===== config.mk =====
export PLATFORM = asap7
export DESIGN_NAME = mux_rr_sched
export DESIGN_NICKNAME = d
export VERILOG_FILES = /design/src/rtl/mux_rr_sched.sv
export SDC_FILE = /design/constraint.sdc
export NUM_CORES = 1
export LEC_CHECK = 0
export ABC_AREA = 1
export BUFFER_PORTS_ARGS = -buffer_cell BUFx2_ASAP7_75t_R
export CAP_MARGIN = 20
export CORE_MARGIN = 1
export CORE_UTILIZATION = 24
export CORNER = BC
export DETAILED_ROUTE_END_ITERATION = 10
export PLACE_DENSITY = 0.4
export SLEW_MARGIN = 30
export SYNTH_ARGS = -nofsm -noshare
export SYNTH_HDL_FRONTEND = slang
export SYNTH_SLANG_ARGS = --single-unit

===== constraint.sdc =====
# times in ps, capacitances in fF
create_clock -name clk -period 504 [get_ports clk]
set_input_delay 25.2 -clock clk [delete_from_list [all_inputs] [get_ports clk]]
set_output_delay 25.2 -clock clk [all_outputs]
set_load 10 [all_outputs]

===== src/rtl/mux_rr_sched.sv =====
// rtl/mux_rr_sched.sv - round-robin owner of the 4:1 mux select key with minimum dwell
//
// Purpose: arbitrates four level-sensitive requesters for the shared
// key-selected mux. The owner keeps the grant for at least dwell_cfg+1
// cycles when others are waiting, then rotation is forced. An owner that
// drops its request hands over in the same edge with no idle bubble.
//
// Ports:
//   clk        clock
//   rst        synchronous, active-high reset
//   req        per-channel request levels
//   dwell_cfg  cycles after grant before preemption is allowed (0 = immediate)
//   grant      one-hot current owner, zero when idle
//   sel        mux key, index of the owner; holds last owner while idle
//   busy       high while a grant is active
//   switch_p   one-cycle pulse when a new owner's grant first appears

module mux_rr_sched #(
    parameter int DWELL_W = 4
) (
    input  logic               clk,
    input  logic               rst,
    input  logic [3:0]         req,
    input  logic [DWELL_W-1:0] dwell_cfg,
    output logic [3:0]         grant,
    output logic [1:0]         sel,
    output logic               busy,
    output logic               switch_p
);

    typedef enum logic {
        S_IDLE,
        S_GRANT
    } state_t;

    state_t             state_q, state_d;
    logic [3:0]         grant_q, grant_d;
    logic [1:0]         sel_q, sel_d;
    logic               busy_q, busy_d;
    logic               switch_q, switch_d;
    logic [1:0]         ptr_q, ptr_d;
    logic [DWELL_W-1:0] cnt_q, cnt_d;

    // Returns {found, index} of the first set bit of r scanning upward
    // from start, wrapping mod 4.
    function automatic logic [2:0] pick(input logic [3:0] r, input logic [1:0] start);
        logic [7:0] dbl;
        logic [3:0] rot;
        logic       found;
        logic [1:0] idx;
        dbl   = {r, r};
        rot   = dbl[start +: 4];
        found = 1'b0;
        idx   = 2'd0;
        // Descending loop so the lowest rotated position wins.
        for (int k = 3; k >= 0; k--) begin
            if (rot[k]) begin
                found = 1'b1;
                idx   = start + 2'(k);
            end
        end
        return {found, idx};
    endfunction

    logic [3:0] others;
    logic       owner_req;
    logic       expired;
    logic [2:0] idle_pick;
    logic [2:0] hand_pick;

    always_comb begin
        state_d   = state_q;
        grant_d   = grant_q;
        sel_d     = sel_q;
        busy_d    = busy_q;
        switch_d  = 1'b0;
        ptr_d     = ptr_q;
        cnt_d     = cnt_q;
        others    = req & ~grant_q;
        owner_req = |(req & grant_q);
        // Live compare: a dwell_cfg change applies on the very next edge.
        expired   = (cnt_q >= dwell_cfg);
        idle_pick = pick(req, ptr_q);
        hand_pick = pick(others, sel_q + 2'd1);

        case (state_q)
            S_IDLE: begin
                if (idle_pick[2]) begin
                    state_d  = S_GRANT;
                    grant_d  = 4'b0001 << idle_pick[1:0];
                    sel_d    = idle_pick[1:0];
                    busy_d   = 1'b1;
                    switch_d = 1'b1;
                    cnt_d    = '0;
                    ptr_d    = idle_pick[1:0] + 2'd1;
                end
            end
            S_GRANT: begin
                // Release and preemption share the same handover path, so a
                // simultaneous drop-and-expire gives the same result.
                if (hand_pick[2] && (!owner_req || expired)) begin
                    grant_d  = 4'b0001 << hand_pick[1:0];
                    sel_d    = hand_pick[1:0];
                    switch_d = 1'b1;
                    cnt_d    = '0;
                    ptr_d    = hand_pick[1:0] + 2'd1;
                end else if (!owner_req) begin
                    state_d = S_IDLE;
                    grant_d = 4'b0000;
                    busy_d  = 1'b0;
                end else if (cnt_q != {DWELL_W{1'b1}}) begin
                    cnt_d = cnt_q + 1'b1;
                end
            end
            default: begin
                state_d = S_IDLE;
                grant_d = 4'b0000;
                busy_d  = 1'b0;
            end
        endcase
    end

    always_ff @(posedge clk) begin
        if (rst) begin
            state_q  <= S_IDLE;
            grant_q  <= 4'b0000;
            sel_q    <= 2'd0;
            busy_q   <= 1'b0;
            switch_q <= 1'b0;
            ptr_q    <= 2'd0;
            cnt_q    <= '0;
        end else begin
            state_q  <= state_d;
            grant_q  <= grant_d;
            sel_q    <= sel_d;
            busy_q   <= busy_d;
            switch_q <= switch_d;
            ptr_q    <= ptr_d;
            cnt_q    <= cnt_d;
        end
    end

    assign grant    = grant_q;
    assign sel      = sel_q;
    assign busy     = busy_q;
    assign switch_p = switch_q;

endmodule


===== asap7_excerpts/config.mk =====
# Excerpt of asap7/config.mk
# A value set with ?= is a default, which the design's own settings replace.
export DONT_USE_CELLS          = *x1p*_ASAP7* *xp*_ASAP7*
export DONT_USE_CELLS          += SDF* ICG*
export MIN_ROUTING_LAYER       ?= M2
export MIN_CLK_ROUTING_LAYER   ?= M4
export MAX_ROUTING_LAYER       ?= M7

===== asap7_excerpts/tech.lef =====
# Excerpt of asap7/lef/asap7_tech_1x_201209.lef
LAYER M1
  TYPE ROUTING ;
  DIRECTION VERTICAL ;
  PITCH 0.036 ;
  WIDTH 0.018 ;
END M1
LAYER M2
  TYPE ROUTING ;
  DIRECTION HORIZONTAL ;
  WIDTH 0.018 ;
  PITCH 0.045 0.036 ;
END M2
LAYER M3
  TYPE ROUTING ;
  DIRECTION VERTICAL ;
  PITCH 0.036 ;
  WIDTH 0.018 ;
END M3
LAYER M4
  TYPE ROUTING ;
  DIRECTION HORIZONTAL ;
  PITCH 0.048 ;
  WIDTH 0.024 ;
END M4
LAYER M5
  TYPE ROUTING ;
  DIRECTION VERTICAL ;
  PITCH 0.048 ;
  WIDTH 0.024 ;
END M5
LAYER M6
  TYPE ROUTING ;
  DIRECTION HORIZONTAL ;
  PITCH 0.064 ;
  WIDTH 0.032 ;
END M6
LAYER M7
  TYPE ROUTING ;
  DIRECTION VERTICAL ;
  PITCH 0.064 ;
  WIDTH 0.032 ;
  TYPE ROUTING ;
  DIRECTION VERTICAL ;
END M7
# Excerpt of asap7/lef/asap7sc7p5t_28_R_1x_220121a.lef
SITE asap7sc7p5t
  CLASS CORE ;
  SIZE 0.054 BY 0.270 ;
END asap7sc7p5t

===== asap7_excerpts/setRC.tcl =====
# Excerpt of asap7/setRC.tcl
# kohm/um and fF/um, for estimates until the routed wires are extracted.
set_layer_rc -layer M2 -resistance 4.62311E-02 -capacitance 1.84542E-01
set_layer_rc -layer M3 -resistance 3.63251E-02 -capacitance 1.53955E-01
set_layer_rc -layer M4 -resistance 2.03083E-02 -capacitance 1.89434E-01
set_layer_rc -layer M5 -resistance 1.93005E-02 -capacitance 1.71593E-01
set_layer_rc -layer M6 -resistance 1.18619E-02 -capacitance 1.76146E-01
set_layer_rc -layer M7 -resistance 1.25311E-02 -capacitance 1.47030E-01
set_wire_rc -signal -resistance 3.23151E-02 -capacitance 1.73323E-01
set_wire_rc -clock -resistance 5.13971E-02 -capacitance 1.44549E-01

===== asap7_excerpts/cells.lib =====
/* An excerpt, not the whole library; the values are those that the flow read. It holds, for a
   selection of cell families, the type with the most total area after synthesis of run 1. Some
   cells of the worst setup path after synthesis of run 1 are included. Some of that path's arcs
   have their delay table, with only the index points near the path's slews and loads. All files
   have the units and conditions of the first. Everything else is left out. */
/* asap7/lib/NLDM/asap7sc7p5t_AO_RVT_FF_nldm_211120.lib.gz */
library (asap7sc7p5t_AO_RVT_FF_nldm_211120) {
  delay_model : table_lookup;
  capacitive_load_unit (1,ff);
  leakage_power_unit : "1pW";
  time_unit : "1ps";
  voltage_unit : "1V";
  nom_temperature : 0;
  nom_voltage : 0.77;
  operating_conditions (PVT_0P77V_0C) {
    process : 1;
    temperature : 0;
    voltage : 0.77;
  }
  lu_table_template (delay_template_7x7_x1) {
    variable_1 : input_net_transition;
    variable_2 : total_output_net_capacitance;
  }
  cell (AO21x1_ASAP7_75t_R) {
    area : 0.08748;
    pin (Y) {
      direction : output;
      function : "(A1 * A2) + (B)";
      timing () {
        related_pin : "A1";
        timing_sense : positive_unate;
        timing_type : combinational;
        cell_fall (delay_template_7x7_x1) {
          index_1 ("10, 20");
          index_2 ("0.72, 1.44, 2.88");
          values ( \
            "15.7496, 17.9323, 21.7202", \
            "18.6259, 20.8265, 24.6215" \
          );
        }
      }
    }
    pin (A1) {
      direction : input;
      capacitance : 0.620008;
      rise_capacitance : 0.620008;
      fall_capacitance : 0.611597;
    }
    pin (A2) {
      direction : input;
      capacitance : 0.634173;
      rise_capacitance : 0.634173;
      fall_capacitance : 0.634001;
    }
    pin (B) {
      direction : input;
      capacitance : 0.634463;
      rise_capacitance : 0.626818;
      fall_capacitance : 0.634463;
    }
  }
  cell (AOI21x1_ASAP7_75t_R) {
    area : 0.11664;
    leakage_power () {
      value : 80.7926;
    }
    pin (Y) {
      direction : output;
      function : "(!A1 * !B) + (!A2 * !B)";
    }
    pin (A1) {
      direction : input;
      capacitance : 1.23979;
      rise_capacitance : 1.22328;
      fall_capacitance : 1.23979;
    }
    pin (A2) {
      direction : input;
      capacitance : 1.08977;
      rise_capacitance : 1.08884;
      fall_capacitance : 1.08977;
    }
    pin (B) {
      direction : input;
      capacitance : 1.24162;
      rise_capacitance : 1.24162;
      fall_capacitance : 1.23913;
    }
  }
}
/* asap7/lib/NLDM/asap7sc7p5t_INVBUF_RVT_FF_nldm_220122.lib.gz */
library (asap7sc7p5t_INVBUF_RVT_FF_nldm_211120) {
  lu_table_template (delay_template_7x7_x1) {
    variable_1 : input_net_transition;
    variable_2 : total_output_net_capacitance;
  }
  cell (BUFx6f_ASAP7_75t_R) {
    area : 0.1458;
    pin (Y) {
      direction : output;
      function : "A";
      timing () {
        related_pin : "A";
        timing_sense : positive_unate;
        timing_type : combinational;
        cell_rise (delay_template_7x7_x1) {
          index_1 ("10, 20");
          index_2 ("2.88, 5.76, 11.52, 23.04");
          values ( \
            "12.7552, 14.4453, 17.3573, 22.7503", \
            "15.2904, 17.0001, 19.9247, 25.3504" \
          );
        }
      }
    }
    pin (A) {
      direction : input;
      capacitance : 1.33316;
      rise_capacitance : 1.33316;
      fall_capacitance : 1.32962;
    }
  }
  cell (INVx4_ASAP7_75t_R) {
    area : 0.08748;
    pin (Y) {
      direction : output;
      function : "!A";
      timing () {
        related_pin : "A";
        timing_sense : negative_unate;
        timing_type : combinational;
        cell_fall (delay_template_7x7_x1) {
          index_1 ("5, 10, 20");
          index_2 ("11.52, 23.04");
          values ( \
            "9.6692, 16.4272", \
            "11.2904, 18.0819", \
            "14.2799, 21.2275" \
          );
        }
      }
    }
    pin (A) {
      direction : input;
      capacitance : 2.5933;
      rise_capacitance : 2.5933;
      fall_capacitance : 2.58961;
    }
  }
}
/* asap7/lib/NLDM/asap7sc7p5t_SIMPLE_RVT_FF_nldm_211120.lib.gz */
library (asap7sc7p5t_SIMPLE_RVT_FF_nldm_250407) {
  lu_table_template (delay_template_7x7) {
    variable_1 : input_net_transition;
    variable_2 : total_output_net_capacitance;
  }
  cell (NAND2x1_ASAP7_75t_R) {
    area : 0.08748;
    cell_leakage_power : 73.0228;
    leakage_power () {
      value : 73.0228;
    }
    pin (Y) {
      direction : output;
      function : "(!A) + (!B)";
    }
    pin (A) {
      direction : input;
      capacitance : 1.07898;
      rise_capacitance : 1.07898;
      fall_capacitance : 1.04531;
    }
    pin (B) {
      direction : input;
      capacitance : 1.08055;
      rise_capacitance : 1.07894;
      fall_capacitance : 1.08055;
    }
  }
  cell (NAND2x2_ASAP7_75t_R) {
    area : 0.1458;
    pin (Y) {
      direction : output;
      function : "(!A) + (!B)";
      timing () {
        related_pin : "B";
        timing_sense : negative_unate;
        timing_type : combinational;
        cell_fall (delay_template_7x7) {
          index_1 ("10, 20");
          index_2 ("2.88, 5.76, 11.52");
          values ( \
            "8.18775, 11.2237, 17.1119", \
            "10.1078, 13.9841, 20.1783" \
          );
        }
      }
    }
    pin (A) {
      direction : input;
      capacitance : 2.09909;
      rise_capacitance : 2.09909;
      fall_capacitance : 2.03619;
    }
    pin (B) {
      direction : input;
      capacitance : 2.22176;
      rise_capacitance : 2.21795;
      fall_capacitance : 2.22176;
    }
  }
  cell (NOR2x1_ASAP7_75t_R) {
    area : 0.08748;
    cell_leakage_power : 45.8729;
    leakage_power () {
      value : 45.8729;
    }
    pin (Y) {
      direction : output;
      function : "(!A * !B)";
      timing () {
        related_pin : "A";
        timing_sense : negative_unate;
        timing_type : combinational;
        cell_rise (delay_template_7x7) {
          index_1 ("20, 40");
          index_2 ("0.72, 1.44, 2.88");
          values ( \
            "9.68593, 12.0373, 16.2116", \
            "11.8207, 14.7139, 19.708" \
          );
        }
      }
    }
    pin (A) {
      direction : input;
      capacitance : 1.08944;
      rise_capacitance : 1.05275;
      fall_capacitance : 1.08944;
    }
    pin (B) {
      direction : input;
      capacitance : 1.10419;
      rise_capacitance : 1.10419;
      fall_capacitance : 1.10223;
    }
  }
}
/* asap7/lib/NLDM/asap7sc7p5t_SEQ_RVT_FF_nldm_220123.lib */
library (asap7sc7p5t_SEQ_RVT_FF_nldm_220123) {
  lu_table_template (delay_template_7x7) {
    variable_1 : input_net_transition;
    variable_2 : total_output_net_capacitance;
  }
  cell (DFFHQNx1_ASAP7_75t_R) {
    area : 0.2916;
    leakage_power () {
      value : 150.698;
    }
    pin (QN) {
      direction : output;
      function : "IQN";
      timing () {
        related_pin : "CLK";
        timing_sense : non_unate;
        timing_type : rising_edge;
        cell_rise (delay_template_7x7) {
          index_1 ("5, 10, 20");
          index_2 ("0.72, 1.44, 2.88");
          values ( \
            "33.7549, 37.0862, 42.5329", \
            "35.3278, 38.6193, 44.0722", \
            "37.8917, 41.225, 46.6707" \
          );
        }
      }
    }
    pin (CLK) {
      direction : input;
      capacitance : 0.52201;
      rise_capacitance : 0.517449;
      fall_capacitance : 0.52201;
    }
    pin (D) {
      direction : input;
      capacitance : 0.62135;
      rise_capacitance : 0.62135;
      fall_capacitance : 0.619256;
    }
    ff (IQN,IQNN) {
      clocked_on : "CLK";
      next_state : "!D";
    }
  }
}

* After elaboration in Yosys (flattened, before gate mapping)
Cells that the tools add are included.
Word-level totals: bits of input ports 10, logic and storage cells 83, flip-flop bits (word level) 15, output and inout port bits 8
Operators by class: add/subtract/negate cells 10, bitwise logic cells 4, shift-type cells 4, $lt $le $gt $ge 1, reduce and logical (&&, ||, !) cells 8, multiplexer cells 41, equal/unequal tests 8
Operators with widths (count):
- 4-bit 2-to-1 mux | 7
- 2-bit 2-to-1 mux | 12
- 4-bit one-hot mux with 2 select lines | 2
- 8-bit by 3-bit indexed part select with 4-bit output | 2
- 1-bit 2-to-1 mux | 15
- 2-bit by 1-bit adder with 2-bit output (second input constant) | 5
- 2-bit adder (second input constant) | 4
- 4-bit AND | 2
- 2-bit one-hot mux with 2 select lines | 2
- 1-bit by 2-bit left shift with 4-bit output (first input constant) | 2
- 2-bit != test (second input constant) | 3
- 3-bit by 1-bit != test with 1-bit output (second input constant) | 2
- 1-bit one-hot mux with 2 select lines | 3
- 3-bit AND reduction | 2
- 4-bit by 1-bit adder with 4-bit output (second input constant) | 1
- 4-bit greater-or-equal comparator | 1
- 4-bit != test (second input constant) | 1
- 4-bit inverter | 1
- 2-bit AND reduction | 2
- 4-bit OR reduction | 1
- 3-bit by 2-bit != test with 1-bit output (second input constant) | 1
- 2-bit by 1-bit != test with 1-bit output (second input constant) | 1
- 1-bit logical AND | 1
- 1-bit zero test | 1
- 2 further kinds | 2

* Logic depth before layout (Yosys ltp)
Gate-level depths: netlist of run 1.
depth after elaboration 10, mapped depth 13, gate-level depth less buffers 12

* Worst setup path after synthesis of run 1
OpenSTA, ideal clock, no wires.
path type register to register, from register sel_q[0] (netlist: sel[0]), to register grant_q[3] (netlist: grant[3]), required time 488.6 ps, period minus slack after synthesis 225.9 ps, data arrival time 210.6 ps, setup time 15.4 ps, cell stages (with the launch flop) 13, buffers on the path 1, setup slack 278.1 ps, cell sequence DFFHQNx1 > BUFx6f > INVx4 > NOR2x1 > NOR2x1 > NAND2x1 > NOR2x2 > NAND2x2 > NAND2x2 > NAND2x2 > NOR2x2 > AO21x1 > AOI21x1
On the way: cells in the longest elaborated chain, start to end 9, elaborated cells between the ends (all ways) 19, those cells by class add/sub: 4; eq/ne: 1; shift: 2; mux: 10; reduce/logical: 2
Ends and longest elaborated chain:
- start: declaration | line 38 | logic [1:0] sel_q, sel_d;
- start signal: assignment | line 135 | sel_q <= sel_d;
- 2-bit by 1-bit adder with 2-bit output * | line 84 | hand_pick = pick(others, sel_q + 2'd1);
- 2-bit adder or 8-bit by 3-bit indexed part select with 4-bit output (tied branches) | line 59, 52
- 2-bit 2-to-1 mux or 1-bit 2-to-1 mux (tied branches) (4 in a row) | line 57 | if (rot[k]) begin
- 1-bit by 2-bit left shift with 4-bit output or 1-bit logical AND (tied branches) | line 102, 101
- 4-bit 2-to-1 mux or 3-bit by 2-bit != test with 1-bit output (tied branches)
- 4-bit one-hot mux with 2 select lines or 2-bit AND reduction (tied branches)
- end signal: assignment | line 134 | grant_q <= grant_d;
- end: declaration | line 37 | logic [3:0] grant_q, grant_d;
Every way passes the cells marked *; elsewhere a longest branch is shown, timed or not. A chain may end at the register's enable or synchronous reset.

* Final worst setup path of run 1
Ends and elaborated chain as after synthesis.

* Cells and area after synthesis of run 1, for the excerpt's cell types
Cells by type:
- DFFHQNx1 | count 15, total area 4.374 um2
- AOI21x1 | count 35, total area 4.082 um2
- NOR2x1 | count 33, total area 2.887 um2
- NAND2x1 | count 32, total area 2.799 um2
- AO21x1 | count 9, total area 0.787 um2
- NAND2x2 | count 3, total area 0.437 um2
- BUFx6f | count 1, total area 0.146 um2
- INVx4 | count 1, total area 0.087 um2
- other types (21) | count 105, total area 9.696 um2
- all cells | count 234, total area 25.296 um2

* Worst setup path after synthesis of run 1, arc by arc
OpenSTA, ideal clock, no wires.
Launch: path type register to register, launch clock arrival 0.0 ps
Arcs:
- DFFHQNx1 | arc CLK->QN, transitions rise->rise, slew at the input 0.0 ps, fanout 1, load capacitance 1.33 fF, cell delay 35.1 ps
- BUFx6f | arc A->Y, transitions rise->rise, slew at the input 16.7 ps, fanout 5, load capacitance 7.95 fF, cell delay 17.3 ps
- INVx4 | arc A->Y, transitions rise->fall, slew at the input 11.5 ps, fanout 9, load capacitance 18.11 fF, cell delay 15.6 ps
- NOR2x1 | arc A->Y, transitions fall->rise, slew at the input 24.8 ps, fanout 2, load capacitance 2.18 fF, cell delay 14.9 ps
- NOR2x1 | arc B->Y, transitions rise->fall, slew at the input 18.3 ps, fanout 1, load capacitance 1.05 fF, cell delay 9.7 ps
- NAND2x1 | arc A->Y, transitions fall->rise, slew at the input 12.5 ps, fanout 1, load capacitance 2.23 fF, cell delay 14.4 ps
- NOR2x2 | arc B->Y, transitions rise->fall, slew at the input 19.2 ps, fanout 4, load capacitance 6.66 fF, cell delay 16.6 ps
- NAND2x2 | arc B->Y, transitions fall->rise, slew at the input 24.4 ps, fanout 2, load capacitance 2.78 fF, cell delay 13.7 ps
- NAND2x2 | arc B->Y, transitions rise->fall, slew at the input 17.1 ps, fanout 3, load capacitance 3.81 fF, cell delay 10.7 ps
- NAND2x2 | arc B->Y, transitions fall->rise, slew at the input 14.2 ps, fanout 5, load capacitance 7.10 fF, cell delay 17.3 ps
- NOR2x2 | arc B->Y, transitions rise->fall, slew at the input 26.6 ps, fanout 6, load capacitance 5.34 fF, cell delay 16.5 ps
- AO21x1 | arc A1->Y, transitions fall->fall, slew at the input 19.6 ps, fanout 1, load capacitance 1.24 fF, cell delay 20.1 ps
- AOI21x1 | arc B->Y, transitions fall->rise, slew at the input 10.0 ps, fanout 1, load capacitance 0.62 fF, cell delay 8.8 ps
End of the path: data arrival time 210.6 ps, required time 488.6 ps, setup slack 278.1 ps

==> summary.txt, run 1 <==
Timing
  – Tmin final: 280 ps
  – Hold violation total from the final report: 0
  – Clock skew: 1.88 ps
  – Period utilisation layout: 55.6%
  – Worst-Margin Slew: 121 ps
  – Sum Neg Setup Slack: 0 ps
  – Hold Slack: 12.5 ps
  – Fin. max-slew vios: 0
  – Fmax achieved: 3570 MHz
  – Relative slew margins: 62.1%
  – RSZ-0062 raised after global routing: no
  – Setup violators final: 0

Clock network
  – Clk sinks: 15
  – Worst-Skew Late Latency: 32 ps
  – Resize count post-CTS: 0
  – Reg clk slew, reported paths: 20 ps
  – Max Buffers Root-to-Sink: 2
  – CTS root buffer: BUFx2
  – Hold_buf cts: 0
  – CTS Buf Count: 3
  – Postcts setup bufs: 0
  – H-tree depth: 1
  – CTS tree: built

Logic synthesis
  – Post-synthesis simple-gate area fraction: 35.1%
  – Post-Syn Instances: 234
  – Main synth FF type: DFFHQNx1
  – Netlist cell types: 29
  – Synth Register Bits: 15
  – Net Count, Synth: 244
  – Adder-cell share of the synthesized area: 0%
  – Area contributors post-synth: DFFHQNx1 (17%), AOI21x1 (16%), NOR2x1 (11%), NAND2x1 (11%), OAI21x1 (9.7%)
  – XOR/XNOR share of the synthesized area: 2.54%
  – Synth warn: 1
  – Post-synthesis compound-gate area fraction: 34.1%
  – Cell accounting for the most synthesized area: DFFHQNx1
  – Mapped Avg Cell Area: 0.108 sq um
  – Mapped Area: 25.3 sq um
  – Post-synth top area share: 17.3%
  – Post-synthesis async set-or-reset flop share: 0%
  – Most common cell in the netlist: AOI21x1
  – Sequential element share of the synthesized area: 17.3%
  – Main combinational cell family by area after synthesis: simple AND/OR/NAND/NOR gates
  – Commonest cells in the netlist: AOI21x1 (35), NOR2x1 (33), INVx1 (32), NAND2x1 (32), OAI21x1 (21)

Finish
  – Post-layout util: 27.3%
  – Number of fillers in the final layout: 521
  – Ant. Diodes: 0
  – Nets: 255
  – Layout cell share with drive strength beyond 1: 20.9%
  – Area growth, synth to finish: 10.1%

Setup path
  – Largest delay share family, worst path: simple AND/OR/NAND/NOR gates
  – Crit start category: flop
  – CP max stage delay: 90 ps
  – Critical Path AT: 305 ps
  – CP max FO: 14
  – Crit end category: flop
  – Worst path cell trace: INVx4 > NOR2x1 > NOR2x1 > NAND2x1 > NOR2x2 > NAND2x2 > NAND2x2 > NAND2x2 > NOR2x2 > AO21x1 > AOI21x1
  – R2R cell count: 11
  – Worst Setup Path Type: flop to flop
  – Critical path depth: 11
  – Critical Path RT: 529 ps
  – Crit-path slowest cell: DFFHQNx1
  – Most used cell, CP: NAND2x2
  – Worst path buffer plus inverter count: 1

Global route
  – Vias in the first global route: 1777
  – Pin count of the biggest net entering global routing: 15
  – First-pass GRT wire length: 848 microns
  – Gr usage total: 4.29%
  – Grt total ovfl: 0

Routing
  – DR WL/cell: 1.57 microns
  – DRC errors left: 0
  – TritonRoute pass-1 iters: 2
  – DRT iter0 DRCs: 27
  – Vias after detailed routing: 1803
  – Final WL: 498 microns
  – Post-route ant nets: 0
  – Via density: 5.67

Floorplan
  – Site Rows: 37
  – Die height: 12.3 microns
  – # IOs: 18
  – Core Region: 102 sq um
  – Initial Util: 24.8%
  – Die W: 12.3 microns
  – Die ar.: 150 sq um

Status
  – Status: finished clean

Place
  – RD Place Congestion: 0.531
  – Final HPWL DP: 429 microns
  – Number of I/O port buffers: 17

Power and ir drop
  – Worst vdd ir: 3.70 mV
  – Total power: 0.539 mW
  – Power Density: 19400 nW/um^2
  – Static leakage: 15.4 nW

Flow run
  – Maxcap violations: 0

Min path
  – HP Class: input port to flop
  – Worst hold path depth: 2
==> stage by stage <==
step,cell area (sq um),cells,worst slack [ps]
5_1_grt,27.9,318,207
3_3_place_gp,27.6,314,227
6_report,27.9,318,224
3_5_place_dp,27.6,314,221
4_1_cts,27.9,318,224
2_1_floorplan,25.3,234,278
==> worst paths after layout <==
path | from | end | slack [ps]
setup / recovery | sel[0]$_SDFFE_PP0P_ | grant[3]$_SDFFE_PP0P_ | 224
hold / removal | rst | cnt_q[3]$_SDFFE_PP0P_ | 13
setup reg to reg | sel[0]$_SDFFE_PP0P_ | grant[3]$_SDFFE_PP0P_ | 224
hold reg to reg | cnt_q[2]$_SDFFE_PP0P_ | cnt_q[2]$_SDFFE_PP0P_ | 42
==> registers in the layout, summed over array words and instances (netlist names) <==
register / count
ptr_q: 2
cnt_q: 4
grant: 4
state_q: 1
sel: 2
busy: 1
switch_p: 1
==> placed cells by master, fill, tap and decap left out <==
cell,n
AOI21x1,35
NOR2x1,33
INVx1,32
NAND2x1,32
OAI21x1,21
BUFx2,21
DFFHQNx1,15
AND2x2,10
AO21x1,9
AND3x1,5
OAI22x1,3
NOR2x2,3
NAND2x2,3
NAND3x1,3
OR2x2,3
INVx2,3
XNOR2x2,2
XOR2x2,2
OA21x2,2
INVx4,1
AO22x1,1
NOR3x1,1
AOI221x1,1
OR4x1,1
OA22x2,1
AOI211x1,1
==> layer usage <==
layer	wire, microns	global-route usage (%)	vias up	share of wire (%)
M5	10	1.02	0	2.0
M7	0	0	-	0
M2	237	10.9	973	48
M1	-	-	767	-
M6	0	0	0	0
M4	24	0.824	12	4.8
M3	226	8.13	51	45
==> cells by family (layout without fill, tap and decap cells) <==
group	count (synthesis)	count (layout)
simple gates	94	94
compound gates	74	74
buf+inv	47	57
flops	15	15
xor+xnor	4	4
==> power by group <==
| group | switching [mW] | leakage, nW | total [mW] | internal, mW |
|---|---|---|---|---|
| logic | 0.265 | 12.8 | 0.402 | 0.138 |
| registers | 0.0391 | 2.41 | 0.111 | 0.0723 |
| clock network | 0.0151 | 0.174 | 0.0257 | 0.0106 |
==> cell type report <==
cell class                 count  area [sq um]  area share (%)
inverter                      36          1.66            5.97
sequential                    15          4.37            15.7
timing repair buffer          17          1.24            4.45
tap                           74          2.16            7.74
clock buffer                   4         0.292            1.05
multi-input combinational    172          18.1            65.1
Note: power is estimated with default switching activity, not from simulation.
==> inputs of run 2 (changes only) <==
--- a/config.mk
+++ b/config.mk
@@ -12,7 +12,7 @@
 export CORE_UTILIZATION = 24
 export CORNER = BC
 export DETAILED_ROUTE_END_ITERATION = 10
-export PLACE_DENSITY = 0.4
+export PLACE_DENSITY = 0.42
 export SLEW_MARGIN = 30
 export SYNTH_ARGS = -nofsm -noshare
 export SYNTH_HDL_FRONTEND = slang
==> constraint.sdc (replaced) <==
# times in ps, capacitances in fF
create_clock -name clk -period 240 [get_ports clk]
set_input_delay 12 -clock clk [delete_from_list [all_inputs] [get_ports clk]]
set_output_delay 12 -clock clk [all_outputs]
set_load 10 [all_outputs]
==> run 2 against run 1 <==
  * Core utilization increased by 1.5 points
  * Sequential power up 70%
  * Register-to-register slack got worse by 210 ps
  * Setup slack lost 210 ps
  * Final area rose by 5.4%
  * Worst hold slack worse by 2.4 ps
  * Maximum frequency is 24% higher
  * First-iteration DRC count down 59%
==> summary.txt, run 2 (synthesis gave the netlist of run 1 again) <==
Global route
  – First-pass GRT wire length: 843 microns
  – Grt total ovfl: 0
  – Pin count of the biggest net entering global routing: 15
  – Gr usage total: 4.30%
  – Vias in the first global route: 1783

Timing
  – Hold violation total from the final report: 0
  – Clock skew: 1.97 ps
  – Relative slew margins: 79.1%
  – Fmax achieved: 4420 MHz
  – Setup violators final: 0
  – Fin. max-slew vios: 0
  – Tmin final: 226 ps
  – Period utilisation layout: 94.3%
  – RSZ-0062 raised after global routing: no
  – Worst-Margin Slew: 67.0 ps
  – Sum Neg Setup Slack: 0 ps

Setup path
  – Critical Path AT: 249 ps
  – Crit end category: flop
  – Crit start category: flop
  – Critical Path RT: 263 ps
  – Worst Setup Path Type: flop to flop
  – CP max FO: 14

Clock network
  – Resize count post-CTS: 0
  – CTS root buffer: BUFx2
  – CTS Buf Count: 3
  – CTS tree: built
  – Worst-Skew Late Latency: 32 ps
  – H-tree depth: 1
  – Max Buffers Root-to-Sink: 2
  – Clk sinks: 15
  – Reg clk slew, reported paths: 20 ps

Routing
  – Post-route ant nets: 0
  – M2 Wirelength: 222 microns
  – DRC errors left: 0
  – M4 wire length: 34 microns
  – Final WL: 511 microns
  – TritonRoute pass-1 iters: 2
  – DRT iter0 DRCs: 11
  – Via density: 5.60
  – Routed M3 length: 245 microns
  – DR WL/cell: 1.53 microns
  – Vias after detailed routing: 1872

Finish
  – Ant. Diodes: 0
  – Number of fillers in the final layout: 501
  – Nets: 271
  – Area growth, synth to finish: 16.1%
  – Most frequent cells in the layout: AOI21x1 (35), NOR2x1 (33), INVx1 (32), NAND2x1 (32), BUFx2 (22)
  – Commonest non-fill, non-tap cell in the layout: AOI21x1
  – Layout cell share with drive strength beyond 1: 25.8%

Status
  – Status: finished clean

Min path
  – HP Class: input port to flop

Floorplan
  – Die height: 12.3 microns
  – Site Rows: 37
  – Die ar.: 150 sq um
  – Die W: 12.3 microns
  – # IOs: 18
  – Core Region: 102 sq um
  – Initial Util: 24.8%

Power and ir drop
  – Total power: 1.19 mW
  – Power Density: 40500 nW/um^2
  – Worst vdd ir: 6.97 mV
  – Static leakage: 17.3 nW

Place
  – Final HPWL DP: 433 microns
  – RD Place Congestion: 0.552
  – Number of I/O port buffers: 17

Flow run
  – Maxcap violations: 0
[run 2: cell types whose count changed in the layout (fill, tap and decap cells not counted), sizes merged]
| cell | before | now |
|---|---|---|
| BUF | 21 | 37 |
[run 2: worst max-delay path: stages (launching register included)]
cell and delay, ps:
DFFHQNx1 41, BUFx6f 20, INVx4 11, NOR2x1 13, NOR2x1 11, NAND2x1 15, NOR2x2 17, NAND2x2 14
NAND2x2 11, NAND2x2 15, INVx2 11, NAND2x1 14, NAND3x1 9, AOI21x1 10
[run 2: what timing repair did]
| action | in CTS | in global routing |
|---|---|---|
| setup buffers | 0 | 6 |
| hold buffers | 1 | 0 |
| endpoints found under the hold margin | 4 | 0 |
| endpoints found under the setup margin | 0 | 1 |
[run 2: area by class of cell]
type                       count  area (sq um)  area share (%)
sequential                    15          4.37            14.9
multi-input combinational    172          18.1            61.8
clock buffer                   4         0.292           0.993
timing repair buffer          33          2.74            9.33
inverter                      36          1.66            5.66
tap                           74          2.16            7.35
[run 2: power by group]
part           internal (mW)  total [mW]  switching [mW]
Sequential             0.152       0.189          0.0370
Combinational          0.334       0.947           0.612
Clock                 0.0223      0.0537          0.0314
[run 2: path summary, 6_finish.rpt]
kind	to	depth (start not counted)	start	slack [ps]
max reg2reg	cnt_q[1]$_SDFFE_PP0P_	13	sel[0]$_SDFFE_PP0P_	14
min reg2reg	cnt_q[2]$_SDFFE_PP0P_	1	cnt_q[2]$_SDFFE_PP0P_	41
max	cnt_q[1]$_SDFFE_PP0P_	13	sel[0]$_SDFFE_PP0P_	14
min	cnt_q[3]$_SDFFE_PP0P_	3	rst	10
[run 2: per-layer routing]
metal / share of wire, % / GRT usage (%) / vias to the layer above
M1: - / - / 799
M2: 43 / 10.6 / 991
M3: 48 / 8.50 / 72
M4: 6.7 / 0.904 / 10
M5: 1.6 / 0.825 / 0
M6: 0 / 0 / 0
M7: 0 / 0 / -
[run 2: metrics by stage]
stage	util, %	instance area [sq um]	hold slack [ps]	setup WS [ps]	instances
after CTS	28.3	28.8	9.75	11.0	328
after detailed placement	27.9	28.5	35.8	10.7	323
after global routing	28.8	29.4	9.87	2.25	334
after global placement	27.9	28.5	36.0	11.4	323
final	28.8	29.4	10.1	13.6	334
after floorplan	-	25.3	16.8	14.1	234
==> inputs of run 3 (changes only) <==
--- a/config.mk
+++ b/config.mk
@@ -13,6 +13,7 @@
 export CORNER = BC
 export DETAILED_ROUTE_END_ITERATION = 10
 export PLACE_DENSITY = 0.42
+export REMOVE_ABC_BUFFERS = 1
 export SLEW_MARGIN = 30
 export SYNTH_ARGS = -nofsm -noshare
 export SYNTH_HDL_FRONTEND = slang
==> run 3 against run 2 <==
  * Die area stayed put
  * Wire length is 2.0% lower
  * Sequential share of layout area is 0.059 points higher
  * Maximum frequency is 2.5% lower
  * First-iteration DRC count grew to 3.2 times the previous value
  * Clock power hardly changed
  * Clock-buffer cell count stayed put
  * Sequential cell count stayed put
  * Critical endpoint is now sel[1]$_SDFFE_PP0P_
==> summary.txt, run 3 (synthesis gave the netlist of run 1 again) <==
Clock network
  – Worst-Skew Late Latency: 32 ps
  – CTS tree: built
  – Clk sinks: 15
  – H-tree depth: 1
  – Max Buffers Root-to-Sink: 2
  – CTS Buf Count: 3
  – Reg clk slew, reported paths: 21 ps
  – CTS root buffer: BUFx2
  – Resize count post-CTS: 0

Setup path
  – CP max stage delay: 41 ps
  – Crit start category: flop
  – Crit-path slowest cell: DFFHQNx1
  – Critical Path AT: 256 ps
  – Worst path cell trace: BUFx6f > BUFx6f > XNOR2x2 > AOI21x1 > NOR2x1 > AO21x1 > OAI21x1 > BUFx6f > NOR2x1 > AO21x1 > AOI21x1
  – Critical Path RT: 264 ps
  – Largest delay share family, worst path: compound AO/OA/AOI/OAI gates
  – Crit end category: flop
  – R2R Path Start: sel[0]$_SDFFE_PP0P_
  – CP max FO: 9
  – R2R Setup Slk: 8 ps
  – R2R cell count: 11
  – End of the worst register-to-register path: sel[1]$_SDFFE_PP0P_
  – Most used cell, CP: BUFx6f
  – Worst path buffer plus inverter count: 3
  – Worst Setup Path Type: flop to flop

Power and ir drop
  – Worst vdd ir: 7.94 mV
  – Logic gate share of total power: 80.3%
  – Seq pwr share: 15.2%
  – NetSw: 0.681 mW
  – Net Sw Frac: 56.7%
  – Internal Power: 0.521 mW
  – Power Density: 41100 nW/um^2
  – Clk network pwr share: 4.4%
  – Static leakage: 17.1 nW

Timing
  – RSZ-0062 raised after global routing: no
  – Relative slew margins: 79.9%
  – Final worst setup slack: 7.89 ps
  – Hold violation total from the final report: 0
  – Fmax achieved: 4310 MHz
  – Worst-Margin Slew: 64.3 ps
  – Clock skew: 2.47 ps
  – Tmin final: 232 ps
  – Setup violators final: 0
  – Period utilisation layout: 96.7%
  – Fin. max-slew vios: 0
  – Sum Neg Setup Slack: 0 ps

Flow run
  – Maxcap violations: 0

Finish
  – Area growth, synth to finish: 15.6%
  – Seq. cell area: 4.37 sq um
  – Commonest non-fill, non-tap cell in the layout: AOI21x1
  – Nets: 269
  – Area occupied by multi-input gates: 18.1 sq um
  – Ant. Diodes: 0
  – Number of fillers in the final layout: 510
  – Layout cell share with drive strength beyond 1: 25.2%
  – Most frequent cells in the layout: AOI21x1 (35), NOR2x1 (33), INVx1 (32), NAND2x1 (32), BUFx2 (22)

Routing
  – Post-route ant nets: 0
  – Vias after detailed routing: 1819
  – DRT iter0 DRCs: 35
  – Via density: 5.48
  – TritonRoute pass-1 iters: 5
  – M2 Wirelength: 237 microns
  – M4 wire length: 24 microns
  – Routed M3 length: 232 microns
  – DR WL/cell: 1.51 microns
  – Uppermost layer routed: M5
  – DRC errors left: 0
  – Final WL: 501 microns

Place
  – Number of I/O port buffers: 17
  – Final HPWL DP: 441 microns
  – RD Place Congestion: 0.545
  – Setup WS pre-CTS: 4.71 ps

Global route
  – Pin count of the biggest net entering global routing: 13
  – Vias in the first global route: 1728
  – Gr usage total: 4.29%
  – Grt total ovfl: 0
  – First-pass GRT wire length: 836 microns

Min path
  – HP Class: input port to flop
  – WHS Endpoint: cnt_q[1]$_SDFFE_PP0P_
  – Worst hold path depth: 3
  – Hold_sp: rst

Floorplan
  – Die W: 12.3 microns
  – # IOs: 18
  – Core Region: 102 sq um
  – Die ar.: 150 sq um
  – Die height: 12.3 microns
  – Initial Util: 24.8%
  – Site Rows: 37

Status
  – Status: finished clean
## run 3: worst min-delay path, cell delays in order
cell and delay (ps):
BUFx2 10, BUFx2 23, AOI21x1 9
## run 3: stage by stage
stage / utilization, % / hold slack [ps] / instance area, sq um / total power, mW / instances
after floorplan: - / 6.73 / 24.2 / 0.979 / 223
after global placement: 28.1 / 36.6 / 28.6 / 1.13 / 325
after detailed placement: 28.1 / 35.5 / 28.6 / 1.13 / 325
after CTS: 28.5 / 10.1 / 29.0 / 1.18 / 330
after global routing: 28.7 / 10.5 / 29.2 / 1.26 / 332
final: 28.7 / 9.27 / 29.2 / 1.20 / 332
## run 3: power by group through the flow
stage	Clock, mW	Sequential [mW]	Combinational (mW)
final	0.0535	0.183	0.966
after global routing	0.0579	0.186	1.01
after floorplan	0	0.226	0.753
after CTS	0.0554	0.184	0.944
after global placement	0	0.188	0.946
after detailed placement	0	0.188	0.942
## run 3: worst max path at each step
stage,from,end,slack (ps),cells after the start
after floorplan,sel[0]$_SDFFE_PP0P_,grant[3]$_SDFFE_PP0P_,-37,11
after global placement,sel[0]$_SDFFE_PP0P_,grant[2]$_SDFFE_PP0P_,3,11
after detailed placement,sel[0]$_SDFFE_PP0P_,grant[2]$_SDFFE_PP0P_,5,11
after CTS,sel[0]$_SDFFE_PP0P_,grant[2]$_SDFFE_PP0P_,3,11
after global routing,sel[0]$_SDFFE_PP0P_,sel[1]$_SDFFE_PP0P_,0.5,11
final,sel[0]$_SDFFE_PP0P_,sel[1]$_SDFFE_PP0P_,8,11
## run 3: cell type report
| cell class | instances | share of cell area, % |
|---|---|---|
| Multi-Input combinational cell | 172 | 62.0 |
| Sequential cell | 15 | 15.0 |
| Timing Repair Buffer | 31 | 8.97 |
| Tap cell | 74 | 7.38 |
| Inverter | 36 | 5.68 |
| Clock buffer | 4 | 0.997 |
## run 3: repair_timing
| item | in CTS | in global routing |
|---|---|---|
| setup endpoints to repair | 0 | 2 |
| hold buffers | 1 | 0 |
| setup buffers | 0 | 2 |
| endpoints found under the hold margin | 4 | 0 |
## run 3: routing by layer
metal,vias to the layer above,global-route usage [%]
M7,-,0
M6,0,0
M5,0,0.687
M4,7,0.771
M3,54,7.93
M2,963,11.5
M1,795,-
